### src/rtl/pwm_pkg.sv
// rtl/pwm_pkg.sv - shared PWM constants, capture FSM state type and level helper
// Purpose: constants common to the servo PWM generator and the capture block.
// Contents: pwm_state_e (IDLE/HIGH/LOW/STUCK), PWM_PERIOD_CYC, PWM_LEVEL_SHIFT,
//           PWM_TIMEOUT_CYC, pwm_sat_level().
package pwm_pkg;

    typedef enum logic [1:0] {
        IDLE  = 2'd0,
        HIGH  = 2'd1,
        LOW   = 2'd2,
        STUCK = 2'd3
    } pwm_state_e;

    localparam int PWM_PERIOD_CYC  = 1_000_001;
    localparam int PWM_LEVEL_SHIFT = 18;
    localparam int PWM_TIMEOUT_CYC = 2_000_000;

    // Clamp an already-shifted high time onto the 0-15 level scale.
    function automatic logic [3:0] pwm_sat_level(input logic [31:0] shifted);
        return (shifted > 32'd15) ? 4'd15 : shifted[3:0];
    endfunction

endpackage

### src/rtl/pwm_sync_edge.sv
// rtl/pwm_sync_edge.sv - 2-flop synchronizer plus delay flop with edge strobes
// Ports:
//   clk, rst_n  : clock, asynchronous active-low reset
//   async_in    : asynchronous input line
//   sync        : synchronized level (second flop)
//   rise, fall  : one-cycle strobes derived from sync vs. its delayed copy
module pwm_sync_edge (
    input  logic clk,
    input  logic rst_n,
    input  logic async_in,
    output logic sync,
    output logic rise,
    output logic fall
);

    logic s1, s2, s3;

    always_ff @(posedge clk or negedge rst_n) begin
        if (!rst_n) begin
            s1 <= 1'b0;
            s2 <= 1'b0;
            s3 <= 1'b0;
        end else begin
            s1 <= async_in;
            s2 <= s1;
            s3 <= s2;
        end
    end

    assign sync = s2;
    assign rise = s2 & ~s3;
    assign fall = ~s2 & s3;

endmodule

### src/rtl/pwm_capture.sv
// rtl/pwm_capture.sv - measures period and high time of an external PWM line
// Ports:
//   clk, rst_n    : clock, asynchronous active-low reset
//   pwm_in        : asynchronous PWM line
//   period_o      : last complete period (rising to rising) in cycles
//   high_o        : high time of that period in cycles
//   level_o       : min(high_o >> LEVEL_SHIFT, 15)
//   meas_valid_o  : one-cycle pulse when period_o/high_o/level_o update
//   stuck_o       : no rising edge for TIMEOUT_CYC cycles
//   pwm_sync_o    : synchronized pwm_in level
module pwm_capture
    import pwm_pkg::*;
#(
    parameter int CNT_W       = 21,
    parameter int TIMEOUT_CYC = PWM_TIMEOUT_CYC,
    parameter int LEVEL_SHIFT = PWM_LEVEL_SHIFT
) (
    input  logic             clk,
    input  logic             rst_n,
    input  logic             pwm_in,
    output logic [CNT_W-1:0] period_o,
    output logic [CNT_W-1:0] high_o,
    output logic [3:0]       level_o,
    output logic             meas_valid_o,
    output logic             stuck_o,
    output logic             pwm_sync_o
);

    localparam logic [CNT_W-1:0] TIMEOUT_V = CNT_W'(TIMEOUT_CYC);

    logic             rise, fall;
    logic [CNT_W-1:0] p_cnt;
    logic [CNT_W-1:0] high_tmp;
    logic             timeout;
    logic             latch_high;
    logic             capture;
    pwm_state_e       state, state_nxt;

    pwm_sync_edge u_sync (
        .clk      (clk),
        .rst_n    (rst_n),
        .async_in (pwm_in),
        .sync     (pwm_sync_o),
        .rise     (rise),
        .fall     (fall)
    );

    // A rise in the saturation cycle wins: it is a valid period of TIMEOUT_CYC.
    assign timeout = (p_cnt == TIMEOUT_V) && !rise;

    // Counts cycles since the last rise; holds at TIMEOUT_CYC so it doubles as the stuck detector.
    always_ff @(posedge clk or negedge rst_n) begin
        if (!rst_n) begin
            p_cnt <= '0;
        end else if (rise) begin
            p_cnt <= CNT_W'(1);
        end else if (p_cnt != TIMEOUT_V) begin
            p_cnt <= p_cnt + CNT_W'(1);
        end
    end

    always_ff @(posedge clk or negedge rst_n) begin
        if (!rst_n) begin
            state <= IDLE;
        end else begin
            state <= state_nxt;
        end
    end

    always_comb begin
        state_nxt = state;
        case (state)
            IDLE: begin
                if (rise)         state_nxt = HIGH;
                else if (timeout) state_nxt = STUCK;
            end
            HIGH: begin
                if (fall)         state_nxt = LOW;
                else if (timeout) state_nxt = STUCK;
            end
            LOW: begin
                if (rise)         state_nxt = HIGH;
                else if (timeout) state_nxt = STUCK;
            end
            STUCK: begin
                if (rise)         state_nxt = HIGH;
                else if (fall)    state_nxt = IDLE;
            end
            default:              state_nxt = IDLE;
        endcase
    end

    always_comb begin
        stuck_o    = (state == STUCK);
        latch_high = (state == HIGH) && fall;
        capture    = (state == LOW) && rise;
    end

    always_ff @(posedge clk or negedge rst_n) begin
        if (!rst_n) begin
            high_tmp     <= '0;
            period_o     <= '0;
            high_o       <= '0;
            level_o      <= '0;
            meas_valid_o <= 1'b0;
        end else begin
            meas_valid_o <= capture;
            if (latch_high) begin
                high_tmp <= p_cnt;
            end
            if (capture) begin
                period_o <= p_cnt;
                high_o   <= high_tmp;
                level_o  <= pwm_sat_level(32'(high_tmp >> LEVEL_SHIFT));
            end
        end
    end

endmodule

### config.mk
export PLATFORM = asap7
export DESIGN_NAME = pwm_capture
export DESIGN_NICKNAME = d
export VERILOG_FILES = /design/src/rtl/pwm_pkg.sv /design/src/rtl/pwm_sync_edge.sv /design/src/rtl/pwm_capture.sv
export SDC_FILE = /design/constraint.sdc
export NUM_CORES = 1
export LEC_CHECK = 0
export CAP_MARGIN = 10
export CELL_PAD_IN_SITES_DETAIL_PLACEMENT = 0
export CELL_PAD_IN_SITES_GLOBAL_PLACEMENT = 1
export CORE_ASPECT_RATIO = 0.7
export CORE_MARGIN = 0.5
export CORE_UTILIZATION = 40
export CORNER = BC
export CTS_BUF_LIST = BUFx4_ASAP7_75t_R BUFx8_ASAP7_75t_R
export DETAILED_ROUTE_END_ITERATION = 7
export DONT_BUFFER_PORTS = 1
export PLACE_DENSITY_LB_ADDON = 0.08
export SYNTH_ARGS = -nofsm -noshare
export SYNTH_HDL_FRONTEND = slang
export SYNTH_SLANG_ARGS = --single-unit
### constraint.sdc
# times in ps, capacitances in fF
create_clock -name clk -period 200 [get_ports clk]
set_clock_uncertainty 20 [all_clocks]
set_input_delay 30 -clock clk [delete_from_list [all_inputs] [get_ports clk]]
set_output_delay 30 -clock clk [all_outputs]
set_load 5 [all_outputs]
# == Word-level counts from Yosys, hierarchy flattened ==
# Index checks and enable logic that the tools add are counted.
# totals
regBits,94
input_bits,3
out_inout_bits,49
word_cells,38
# op_classes
add_sub_neg,1
order_cmp,1
eq_ne,6
muxes,9
n_bitwise,4
n_reduce_logical,7
# op_table
op,count
$mux W21,2
$add A21 B1 Y21 const B,1
$eq A21 B21 Y1 const B,1
$ne A21 B21 Y1 const B,1
$mux W2,5
$pmux W2 S3,1
$eq A2 B2 Y1 const B,2
$gt A3 B4 Y1 const B,1
$mux W4,1
$logic_and A1 B1 Y1,3
$ne A3 B1 Y1 const B,1
$and A1 B1 Y1,2
$eq A2 B1 Y1 const B,1
$logic_not A2 Y1,1
$not A1 Y1,2
$reduce_bool A2 Y1,1
$reduce_or A2 Y1,1
$logic_not A1 Y1,1

# == Logic depth before layout (Yosys ltp) ==
# Gate-level depths: netlist of the first run.
# depth
ltp_word,7
ltp_mapped,7
mapped_depth_nobuf,5

# == Hierarchy ==
# A second synthesis of the first run with hierarchy kept.
# hier_totals
hier_cells,390
area_unflattened_um2,60.828
# modules_own_cells
mod,n_inst,cells_per_inst,area_each_um2,seq_area_each_um2
pwm_capture,1,382,59.282,32.980
pwm_sync_edge,1,8,1.545,1.137

# == Worst setup path before layout of the first run ==
# OpenSTA, ideal clock, no wires.
# synth_timing
path_type,reg-to-reg
startpoint,reg u_sync.s2 (netlist: u_sync.sync)
endpoint,reg high_o[18]
setup_ps,14.7
arrival_time_ps,191.7
required_ps,165.3
slack_ps,-26.4
stages_incl_launch_ff,7
path_buffers,2
period_less_slack_ps,226.4
cell_sequence,DFFASRHQNx1 INVx1 AND2x2 AND3x1 BUFx3 BUFx2 OA21x2
# synth_between
elab_chain_cells,2
# synth_lines
element,line_no,text
from (decl),pwm_sync_edge.sv:16,"logic s1, s2, s3;"
from (signal assigned),pwm_sync_edge.sv:21,s2 <= 1'b0;
from (signal assigned),pwm_sync_edge.sv:25,s2 <= s1;
$and A1 B1 Y1,pwm_sync_edge.sv:31,assign rise = s2 & ~s3;
$logic_and A1 B1 Y1,pwm_capture.sv:96,capture = (state == LOW) && rise;
to (signal assigned),pwm_capture.sv:113,high_o <= high_tmp;
to (decl),pwm_capture.sv:22,"output logic [CNT_W-1:0] high_o,"
# Every way passes these cells.
# A chain may end at the register's enable or synchronous reset.

# == Final worst setup path of the first run ==
# layout_timing
startpoint,reg p_cnt[3]
endpoint,reg state[1]
# layout_between
elab_chain_cells,5
elab_cells_between_ends,6
classes_between,1 x eq/ne; 4 x mux; 1 x reduce/logical
# layout_lines
element,line_no,text
from (decl),pwm_capture.sv:32,logic [CNT_W-1:0] p_cnt;
from (signal assigned),pwm_capture.sv:58,p_cnt <= p_cnt + CNT_W'(1);
$eq A21 B21 Y1 (*),pwm_capture.sv:49,assign timeout = (p_cnt == TIMEOUT_V) && !rise;
$logic_and A1 B1 Y1 (*),pwm_capture.sv:49,
$mux W2 (*),--,
"$mux W2, on equally long branches",--,
$pmux W2 S3 (*),--,
to (signal assigned),pwm_capture.sv:66,state <= state_nxt;
to (decl),pwm_capture.sv:37,"pwm_state_e state, state_nxt;"
# Mark *: on every way between the ends. The rest lies on a longest branch, timed or not.

==> out/qor.txt, run 1 <==
M4 Routed Length -> 85 µm
First-pass GRT wire length -> 1.70 mm
# clock sinks -> 90
Worst endpoint required time -> 215 ps
Core area -> 145 µm²
Deepest clock path buffer count -> 2
Synth warn -> 1
Max-Cap Viols -> 0
Yosys cell types -> 29
Via count -> 3,666
Nets -> 529
Die X-Extent -> 15.6 µm
Final setup fails -> 12
Slew Viols, Final -> 0
Maximum VDD drop -> 8700 µV
CTS Buf Count -> 9
# IOs -> 52
Initial Util -> 41.0%
Placed instance count -> 577
Worst Slack Setup Final -> -17.6 ps
GRT overflow -> 0
Placement Cell Area -> 68.7 µm²
Syn Area/Cell -> 0.155 µm²
Average wire per standard cell -> 1.75 µm
Drt initial violations -> 86
DR top layer -> M5
Via density -> 6.06
Failing checks -> setup timing
R2R depth -> 6
Status -> finished, violations left
Final non-filler cell total -> 605
Endpoint class of the critical path -> flip-flop
Setup Crit Path Kind -> flip-flop to flip-flop
Final Cell Area -> 71.6 µm²
Syn Std Cell Area -> 59.5 µm²
Wl on M2 -> 491 µm
Number of global-route vias before repair -> 3,220
FMAX -> 4600 MHz
Row count -> 37
Arr. time, crit path -> 233 ps
RePlAce Congestion -> 0.559
Total track usage -> 7.95%
Final min period -> 218 ps
Latest clock arrival within the worst-skew pair -> 49 ps
R2R setup slack -> -18 ps
CTS H-Tree Depth -> 3
RR Startpoint -> p_cnt[3]
Max FO, Critical Path -> 5
Post-synthesis sequential area ratio -> 57.3%
Final hold vios -> 0
Static leakage -> 0.0366 µW
Antenna diodes -> 0
Part of the cycle the worst path needs -> 109%
Worst slew pin tran -> 165 ps
FF-to-FF End -> state[1]
PD cells -> 34,000 nW/µm²
M3 Wirelength -> 453 µm
Syn Inst Count -> 385
Post-DRT Antenna Nets -> 0
I/O Buffers -> 0
CTS tree -> done
Total die area -> 175 µm²
HP Class -> primary input to asynchronous set/reset pin
Critical path launch point type -> flip-flop
DRC viols -> 0
Placed wire-length estimate -> 766 µm
Seq cells post-synth -> 90
Share of layout cells above drive strength 1 -> 33.1%
Reg clk slew, reported paths -> 21 ps
Pre-CTS WS -> -15.4 ps
RSZ-0062 raised after global routing -> true
Area growth from synthesis to layout -> 20.2%
Pre-antenna DRT Iters -> 3
Slew Limit Headroom -> 48.5%
Largest net degree at the start of global routing -> 91
Die Height -> 11.2 µm
Root Buffer -> BUFx4
Post-Route WL -> 1.06 mm
==> cells in the mapped netlist, drive strengths merged <==
| master | count | area share, % |
|---|---|---|
| INV | 56 | 4.1 |
| OR3 | 10 | 1.6 |
| NOR3 | 1 | 0.27 |
| OA211 | 1 | 0.20 |
| TIEHI | 1 | 0.073 |
| AND3 | 15 | 2.3 |
| OAI21 | 8 | 1.6 |
| NOR2 | 1 | 0.15 |
| XOR2 | 3 | 0.81 |
| XNOR2 | 2 | 0.54 |
| AOI21 | 16 | 3.1 |
| AND4 | 1 | 0.17 |
| BUF | 28 | 3.8 |
| OA21 | 52 | 8.9 |
| OR2 | 6 | 0.88 |
| OR5 | 2 | 0.42 |
| TIELO | 1 | 0.073 |
| OR4 | 8 | 1.4 |
| DFFASRHQN | 90 | 57 |
| NAND2 | 61 | 9.0 |
| AND2 | 19 | 2.8 |
| NAND3 | 1 | 0.27 |
| AO21 | 2 | 0.29 |
==> worst max-delay path by stage <==
stage          slack, ps  cells past startpoint     start         to
5_1_grt              -21                      6  p_cnt[3]   state[1]
6_report             -18                      6  p_cnt[3]   state[1]
4_1_cts              -14                      6  p_cnt[3]   state[1]
3_5_place_dp         -15                      6  p_cnt[3]   state[1]
2_1_floorplan        -19                      6  p_cnt[0]  p_cnt[14]
3_3_place_gp         -11                      6  p_cnt[3]   state[1]
==> power by group <==
part	internal [µW]	leakage [µW]	total, µW	switching [µW]
clock network	185	0.00134	412	228
registers	962	0.0103	1080	122
logic	352	0.0250	940	588
total	1500	0.0366	2440	938
==> what timing repair did <==
item / 4_1_cts / 5_1_grt
setup buffers: 2 / 1
pin swaps: 4 / 1
hold endpoints to repair: 91 / 0
hold buffers: 9 / 0
setup endpoints to repair: 13 / 20
==> metrics by stage <==
stage	power, µW	TNS [ps]	hold slack [ps]	utilization, %
5_1_grt	2520	-165	2.07	49.3
4_1_cts	2450	-101	3.63	49.2
6_report	2440	-115	4.15	49.3
2_1_floorplan	1930	-106	-6.90	-
3_5_place_dp	2020	-77.1	-2.13	47.3
3_3_place_gp	2010	-44.7	-1.02	47.3
==> flip-flops by register name, summed over array words and instances (netlist names) <==
| name | cells |
|---|---|
| period_o | 21 |
| level_o | 1 |
| high_tmp | 21 |
| state | 2 |
| u_sync.s1 | 1 |
| high_o | 20 |
| p_cnt | 21 |
| meas_valid_o | 1 |
| u_sync.s3 | 1 |
| u_sync.sync | 1 |
==> layer usage <==
layer | up-vias | GRT usage [%]
M1 | 1394 | -
M3 | 157 | 13.3
M7 | - | 0
M4 | 30 | 2.93
M5 | 0 | 2.15
M6 | 0 | 0
M2 | 2085 | 21.1
==> final cells by class <==
cell class	instances	area, µm²
multi-input combinational	209	20.7
clock inverter	4	0.292
fill	774	73.5
clock buffer	12	1.44
sequential	90	34.1
tie	91	3.98
timing repair buffer	69	6.43
inverter	56	2.46
tap	74	2.16
==> worst max-delay path: stages, from the launching register on <==
cell,delay (ps)
DFFASRHQNx1,54
BUFx3,18
NAND2x1,5
OR5x1,32
OR4x1,33
OA211x2,33
NOR3x1,8
==> placed cells by master (no fill, tap or decap), types with 8 or more instances in the layout <==
| master | n |
|---|---|
| AND2x2 | 18 |
| OAI21x1 | 8 |
| AND3x1 | 12 |
| BUFx3 | 54 |
| NAND2x1 | 61 |
| INVx1 | 55 |
| AOI21x1 | 16 |
| BUFx4 | 9 |
| OR4x1 | 8 |
| OA21x2 | 52 |
| TIEHIx1 | 90 |
| DFFASRHQNx1 | 90 |
==> cells by family (layout without fill, tap and decap cells) <==
kind of cell	Yosys count	after routing	synth area share (%)
simple gates	125	125	19.2
flops	90	90	57.3
buf+inv	84	141	7.91
compound gates	79	79	14.1
xor+xnor	5	5	1.35
other cells	2	91	0.147
Power figures use the tool's default switching activity.
==> run 2, diff against run 1 <==
Clock period 200 ps to 210 ps, I/O delays scaled along.
==> out/qor.txt, run 2 (synthesized netlist as in run 1, its figures left out) <==
Status -> finished, violations left (unchanged)
Failing checks -> setup timing (unchanged)
Initial Util -> 41.0% (unchanged)
CTS Buf Count -> 9 (unchanged)
R2R setup slack -> -4 ps (was -18 ps)
RePlAce Congestion -> 0.573 (was 0.559)
Average wire per standard cell -> 1.81 µm (was 1.75 µm)
GRT overflow -> 0 (unchanged)
Final min period -> 214 ps (was 218 ps)
Worst Slack Setup Final -> -3.60 ps (was -17.6 ps)
I/O Buffers -> 0 (unchanged)
Static leakage -> 0.0349 µW (was 0.0366 µW)
TNS Setup -> -9.57 ps (was -115 ps)
Core area -> 145 µm² (unchanged)
Die Height -> 11.2 µm (unchanged)
Share of total power in combinational logic -> 38.5% (was 38.6%)
Post-DRT Antenna Nets -> 0 (unchanged)
Slew Viols, Final -> 0 (unchanged)
FMAX -> 4680 MHz (was 4600 MHz)
Worst slew pin tran -> 172 ps (was 165 ps)
Via density -> 6.17 (was 6.06)
Worst endpoint required time -> 227 ps (was 215 ps)
Via count -> 3,656 (was 3,666)
Post-Route WL -> 1.07 mm (was 1.06 mm)
Fill count -> 764 (was 774)
Maximum VDD drop -> 9040 µV (was 8700 µV)
Final setup fails -> 5 (was 12)
HP Class -> primary input to flip-flop (was primary input to asynchronous set/reset pin)
Deepest clock path buffer count -> 2 (unchanged)
Largest registers -> high_tmp: 21 flops, p_cnt: 21 flops, period_o: 21 flops (unchanged)
Pre-antenna DRT Iters -> 2 (was 3)
PD cells -> 32,400 nW/µm² (was 34,000 nW/µm²)
RSZ-0062 raised after global routing -> true (unchanged)
Worst Hold Slack -> 6.90 ps (was 4.15 ps)
Part of the cycle the worst path needs -> 102% (was 109%)
Largest net degree at the start of global routing -> 91 (unchanged)
Arr. time, crit path -> 231 ps (was 233 ps)
Latest clock arrival within the worst-skew pair -> 50 ps (was 49 ps)
CTS H-Tree Depth -> 3 (unchanged)
Reg clk slew, reported paths -> 20 ps (was 21 ps)
Slew Limit Headroom -> 46.4% (was 48.5%)
Final hold vios -> 0 (unchanged)
Share of layout cells above drive strength 1 -> 31.6% (was 33.1%)
# IOs -> 52 (unchanged)
Number of global-route vias before repair -> 3,289 (was 3,220)
Sequential share of power -> 45.5% (was 44.5%)
DRC viols -> 0 (unchanged)
CTS tree -> done (unchanged)
Placed wire-length estimate -> 777 µm (was 766 µm)
Max FO, Critical Path -> 5 (unchanged)
Int Pwr -> 1370 µW (was 1500 µW)
Max-Cap Viols -> 0 (unchanged)
Row count -> 37 (unchanged)
Pre-CTS WS -> -5.01 ps (was -15.4 ps)
Drt initial violations -> 71 (was 86)
Antenna diodes -> 0 (unchanged)
First-pass GRT wire length -> 1.71 mm (was 1.70 mm)
Critical path launch point type -> flip-flop (unchanged)
Area growth from synthesis to layout -> 18.1% (was 20.2%)
Clock share of power -> 16.0% (was 16.9%)
Setup Crit Path Kind -> flip-flop to flip-flop (unchanged)
Multi-input gate area -> 20.6 µm² (was 20.7 µm²)
Root Buffer -> BUFx4 (unchanged)
Nets -> 518 (was 529)
Endpoint class of the critical path -> flip-flop (unchanged)
Most frequent cells in the layout -> DFFASRHQNx1, TIEHIx1, NAND2x1, INVx1, OA21x2 (was DFFASRHQNx1, TIEHIx1, NAND2x1, INVx1, BUFx3)
Die X-Extent -> 15.6 µm (unchanged)
Switching part of the total power -> 39.8% (was 38.5%)
Register area -> 34.1 µm² (unchanged)
Switching power -> 906 µW (was 938 µW)
Total die area -> 175 µm² (unchanged)
# clock sinks -> 90 (unchanged)
Total track usage -> 7.96% (was 7.95%)
-- run 2: changes by cell type in the layout (fill, tap and decap cells not counted) --
| cell | previous run | this run |
|---|---|---|
| AND2x2 | 18 | 19 |
| AND2x4 | 1 | 0 |
| BUFx2 | 7 | 8 |
| BUFx3 | 54 | 42 |
| BUFx4 | 9 | 10 |
| BUFx4f | 1 | 0 |
| BUFx6f | 5 | 6 |
| BUFx8 | 5 | 2 |
| INVx2 | 3 | 1 |
| INVx3 | 1 | 0 |
| INVx4 | 0 | 2 |
| INVx5 | 1 | 3 |
-- run 2: area by class of cell --
class | count | share of cell area (%)
inverters | 56 | 3.50
repair buffers | 58 | 7.79
flip-flops and latches | 90 | 48.5
tie cells | 91 | 5.66
clock inverters | 5 | 0.684
well taps | 74 | 3.07
multi-input cells | 209 | 29.3
clock buffers | 10 | 1.45
-- run 2: critical path, stage by stage, from the launching register on --
cell	delay, ps
DFFASRHQNx1	53
BUFx3	18
NAND2x1	5
OR5x1	32
OR4x1	33
OA211x2	33
NOR3x1	8
-- run 2: routing by layer --
layer	up-vias	global-route usage (%)	wire length, µm
M1	1371	-	-
M2	2088	20.7	492
M3	160	13.8	465
M4	37	2.90	86
M5	0	2.08	27
M6	0	0	0
M7	-	0	0
-- run 2: power by group through the flow --
stage | sequential [µW] | clock, µW | combinational [µW]
floorplan | 1040 | 0 | 801
global placement | 1060 | 0 | 843
detailed placement | 1060 | 0 | 845
CTS | 1040 | 373 | 877
global route | 1050 | 391 | 913
finish | 1040 | 365 | 876
-- run 2: repair_timing --
action	in CTS	in global routing
endpoints found under the hold margin	91	4
setup endpoints to repair	7	8
setup buffers	2	2
hold buffers	9	1
pin swaps	5	2
-- run 2: per-stage QoR --
stage	util [%]	area, µm²	std cells	power, µW
floorplan	-	63.6	474	1840
finish	48.5	70.3	593	2280
CTS	48.3	70.1	590	2290
global placement	46.5	67.5	564	1900
detailed placement	46.5	67.5	564	1900
global route	48.5	70.3	593	2350
-- run 2: worst paths after layout --
path,cells after the start,start,endpoint
worst min-delay path,5,pwm_in,u_sync.s1
max in group asynchronous,5,rst_n,p_cnt[9]
worst max-delay path,6,p_cnt[3],state[1]
worst max register to register,6,p_cnt[3],state[1]
worst min register to register,1,u_sync.s1,u_sync.sync
min in group asynchronous,5,rst_n,u_sync.s1
==> run 3, diff against run 2 <==
--- a/config.mk
+++ b/config.mk
@@ -17,4 +17,5 @@
 export DONT_BUFFER_PORTS = 1
 export PLACE_DENSITY_LB_ADDON = 0.08
+export RECOVER_POWER = 25
 export SYNTH_ARGS = -nofsm -noshare
 export SYNTH_HDL_FRONTEND = slang
--- a/constraint.sdc
+++ b/constraint.sdc
@@ -4,3 +4,3 @@
 set_input_delay 31.5 -clock clk [delete_from_list [all_inputs] [get_ports clk]]
 set_output_delay 31.5 -clock clk [all_outputs]
-set_load 5 [all_outputs]
+set_load 0.5 [all_outputs]
==> out/qor.txt, run 3 (synthesized netlist as in run 1, its figures left out) <==
Status -> finished, violations left (unchanged)
Failing checks -> slew limit, setup timing (was setup timing)
Max-Cap Viols -> 0 (unchanged)
GRT overflow -> 0 (unchanged)
HP Class -> primary input to flip-flop (unchanged)
Switching power -> 611 µW (was 906 µW)
Number of global-route vias before repair -> 3,284 (was 3,289)
PD cells -> 28,200 nW/µm² (was 32,400 nW/µm²)
Switching part of the total power -> 30.8% (was 39.8%)
Placed instance count -> 566 (was 564)
Final setup fails -> 4 (was 5)
First-pass GRT wire length -> 1.73 mm (was 1.71 mm)
Worst Slack Setup Final -> -3.29 ps (was -3.60 ps)
Worst slew pin tran -> 333 ps (was 172 ps)
# IOs -> 52 (unchanged)
Sequential share of power -> 52.5% (was 45.5%)
Arr. time, crit path -> 228 ps (was 231 ps)
# clock sinks -> 90 (unchanged)
Post-DRT Antenna Nets -> 0 (unchanged)
Max FO, Critical Path -> 4 (was 5)
Worst endpoint required time -> 225 ps (was 227 ps)
Final non-filler cell total -> 595 (was 593)
Die X-Extent -> 15.6 µm (unchanged)
Register area -> 34.1 µm² (unchanged)
Drt initial violations -> 98 (was 71)
Average wire per standard cell -> 1.81 µm (about the same)
Total die area -> 175 µm² (unchanged)
Root Buffer -> BUFx4 (unchanged)
RSZ-0062 raised after global routing -> true (unchanged)
I/O Buffers -> 0 (unchanged)
Deepest clock path buffer count -> 2 (unchanged)
TNS Setup -> -6.75 ps (was -9.57 ps)
Critical path launch point type -> flip-flop (unchanged)
Slew Limit Headroom -> -4.17% (was 46.4%)
Area growth from synthesis to layout -> 18.0% (was 18.1%)
FMAX -> 4690 MHz (was 4680 MHz)
Initial Util -> 41.0% (unchanged)
Final hold vios -> 0 (unchanged)
Core area -> 145 µm² (unchanged)
Setup Crit Path Kind -> flip-flop to flip-flop (unchanged)
Multi-input gate area -> 20.6 µm² (unchanged)
CTS Buf Count -> 9 (unchanged)
Largest net degree at the start of global routing -> 91 (unchanged)
Int Pwr -> 1370 µW (about the same)
Largest registers -> high_tmp: 21 flops, p_cnt: 21 flops, period_o: 21 flops (unchanged)
Nets -> 519 (was 518)
Placed wire-length estimate -> 777 µm (about the same)
Static leakage -> 0.0351 µW (was 0.0349 µW)
Final min period -> 213 ps (was 214 ps)
Share of total power in combinational logic -> 29.5% (was 38.5%)
CTS H-Tree Depth -> 3 (unchanged)
Most frequent cells in the layout -> DFFASRHQNx1, TIEHIx1, NAND2x1, INVx1, OA21x2 (unchanged)
Slew Viols, Final -> 25 (was 0)
CTS tree -> done (unchanged)
Latest clock arrival within the worst-skew pair -> 49 ps (was 50 ps)
Via count -> 3,669 (was 3,656)
Row count -> 37 (unchanged)
Reg clk slew, reported paths -> 21 ps (was 20 ps)
Endpoint class of the critical path -> flip-flop (unchanged)
Via density -> 6.17 (about the same)
DRC viols -> 0 (unchanged)
Fill count -> 787 (was 764)
Final Power -> 1980 µW (was 2280 µW)
Post-Route WL -> 1.08 mm (was 1.07 mm)
Pre-antenna DRT Iters -> 4 (was 2)
Antenna diodes -> 0 (unchanged)
Share of layout cells above drive strength 1 -> 31.9% (was 31.6%)
Clock share of power -> 18.1% (was 16.0%)
Maximum VDD drop -> 5900 µV (was 9040 µV)
Worst Hold Slack -> 6.61 ps (was 6.90 ps)
RePlAce Congestion -> 0.547 (was 0.573)
Total track usage -> 8.00% (was 7.96%)
Die Height -> 11.2 µm (unchanged)
Part of the cycle the worst path needs -> 102% (about the same)
-- run 3: cell types whose count changed in the layout (fill, tap and decap cells not counted) --
cell / before / now
BUFx4: 10 / 12
BUFx8: 2 / 0
BUFx3: 42 / 43
INVx3: 0 / 2
BUFx2: 8 / 9
INVx2: 1 / 3
INVx4: 2 / 0
INVx5: 3 / 1
-- run 3: layer usage --
layer | GRT usage, % | vias up | routed length (µm)
M7 | 0 | - | 0
M6 | 0 | 0 | 0
M5 | 1.67 | 0 | 24
M4 | 3.47 | 31 | 97
M3 | 13.6 | 172 | 465
M2 | 21.0 | 2092 | 492
M1 | - | 1374 | -
-- run 3: cell type report --
class,instances,area share [%]
flip-flops and latches,90,48.6
multi-input cells,209,29.4
repair buffers,59,7.68
tie cells,91,5.67
inverters,56,3.51
well taps,74,3.07
clock buffers,11,1.60
clock inverters,5,0.519
-- run 3: final timing paths --
check	startpoint	endpoint	slack [ps]	depth (start not counted)
hold / removal	pwm_in	u_sync.s1	7	5
setup reg to reg	p_cnt[3]	state[1]	-3	6
max in group asynchronous	rst_n	period_o[8]	24	5
setup / recovery	p_cnt[3]	state[1]	-3	6
min in group asynchronous	rst_n	high_o[3]	62	5
hold reg to reg	u_sync.s1	u_sync.sync	13	1
-- run 3: power by group through the flow --
stage                     registers [µW]  logic (µW)  clock network (µW)
after floorplan                     1040         512                   0
after global placement              1060         562                   0
after detailed placement            1060         566                   0
after CTS                           1040         593                 367
after global routing                1050         624                 382
final                               1040         584                 358
-- run 3: stage by stage --
stage,cell area [µm²],setup slack [ps],util [%]
5_1_grt,70.2,-6.31,48.4
3_3_place_gp,67.7,1.32,46.6
6_report,70.2,-3.29,48.4
4_1_cts,70.1,-1.82,48.3
2_1_floorplan,63.5,-9.02,-
3_5_place_dp,67.7,-3.70,46.6
-- run 3: worst max-delay path, stage by stage, from the launching register on --
cell         delay, ps
DFFASRHQNx1         50
BUFx3               18
NAND2x1              6
OR5x1               32
OR4x1               33
OA211x2             33
NOR3x1               8
-- run 3: timing repair --
| action | in CTS | in global routing |
|---|---|---|
| pin swaps | 5 | 1 |
| setup endpoints to repair | 5 | 6 |
| hold buffers | 8 | 2 |
| endpoints found under the hold margin | 91 | 5 |
| setup buffers | 2 | 1 |
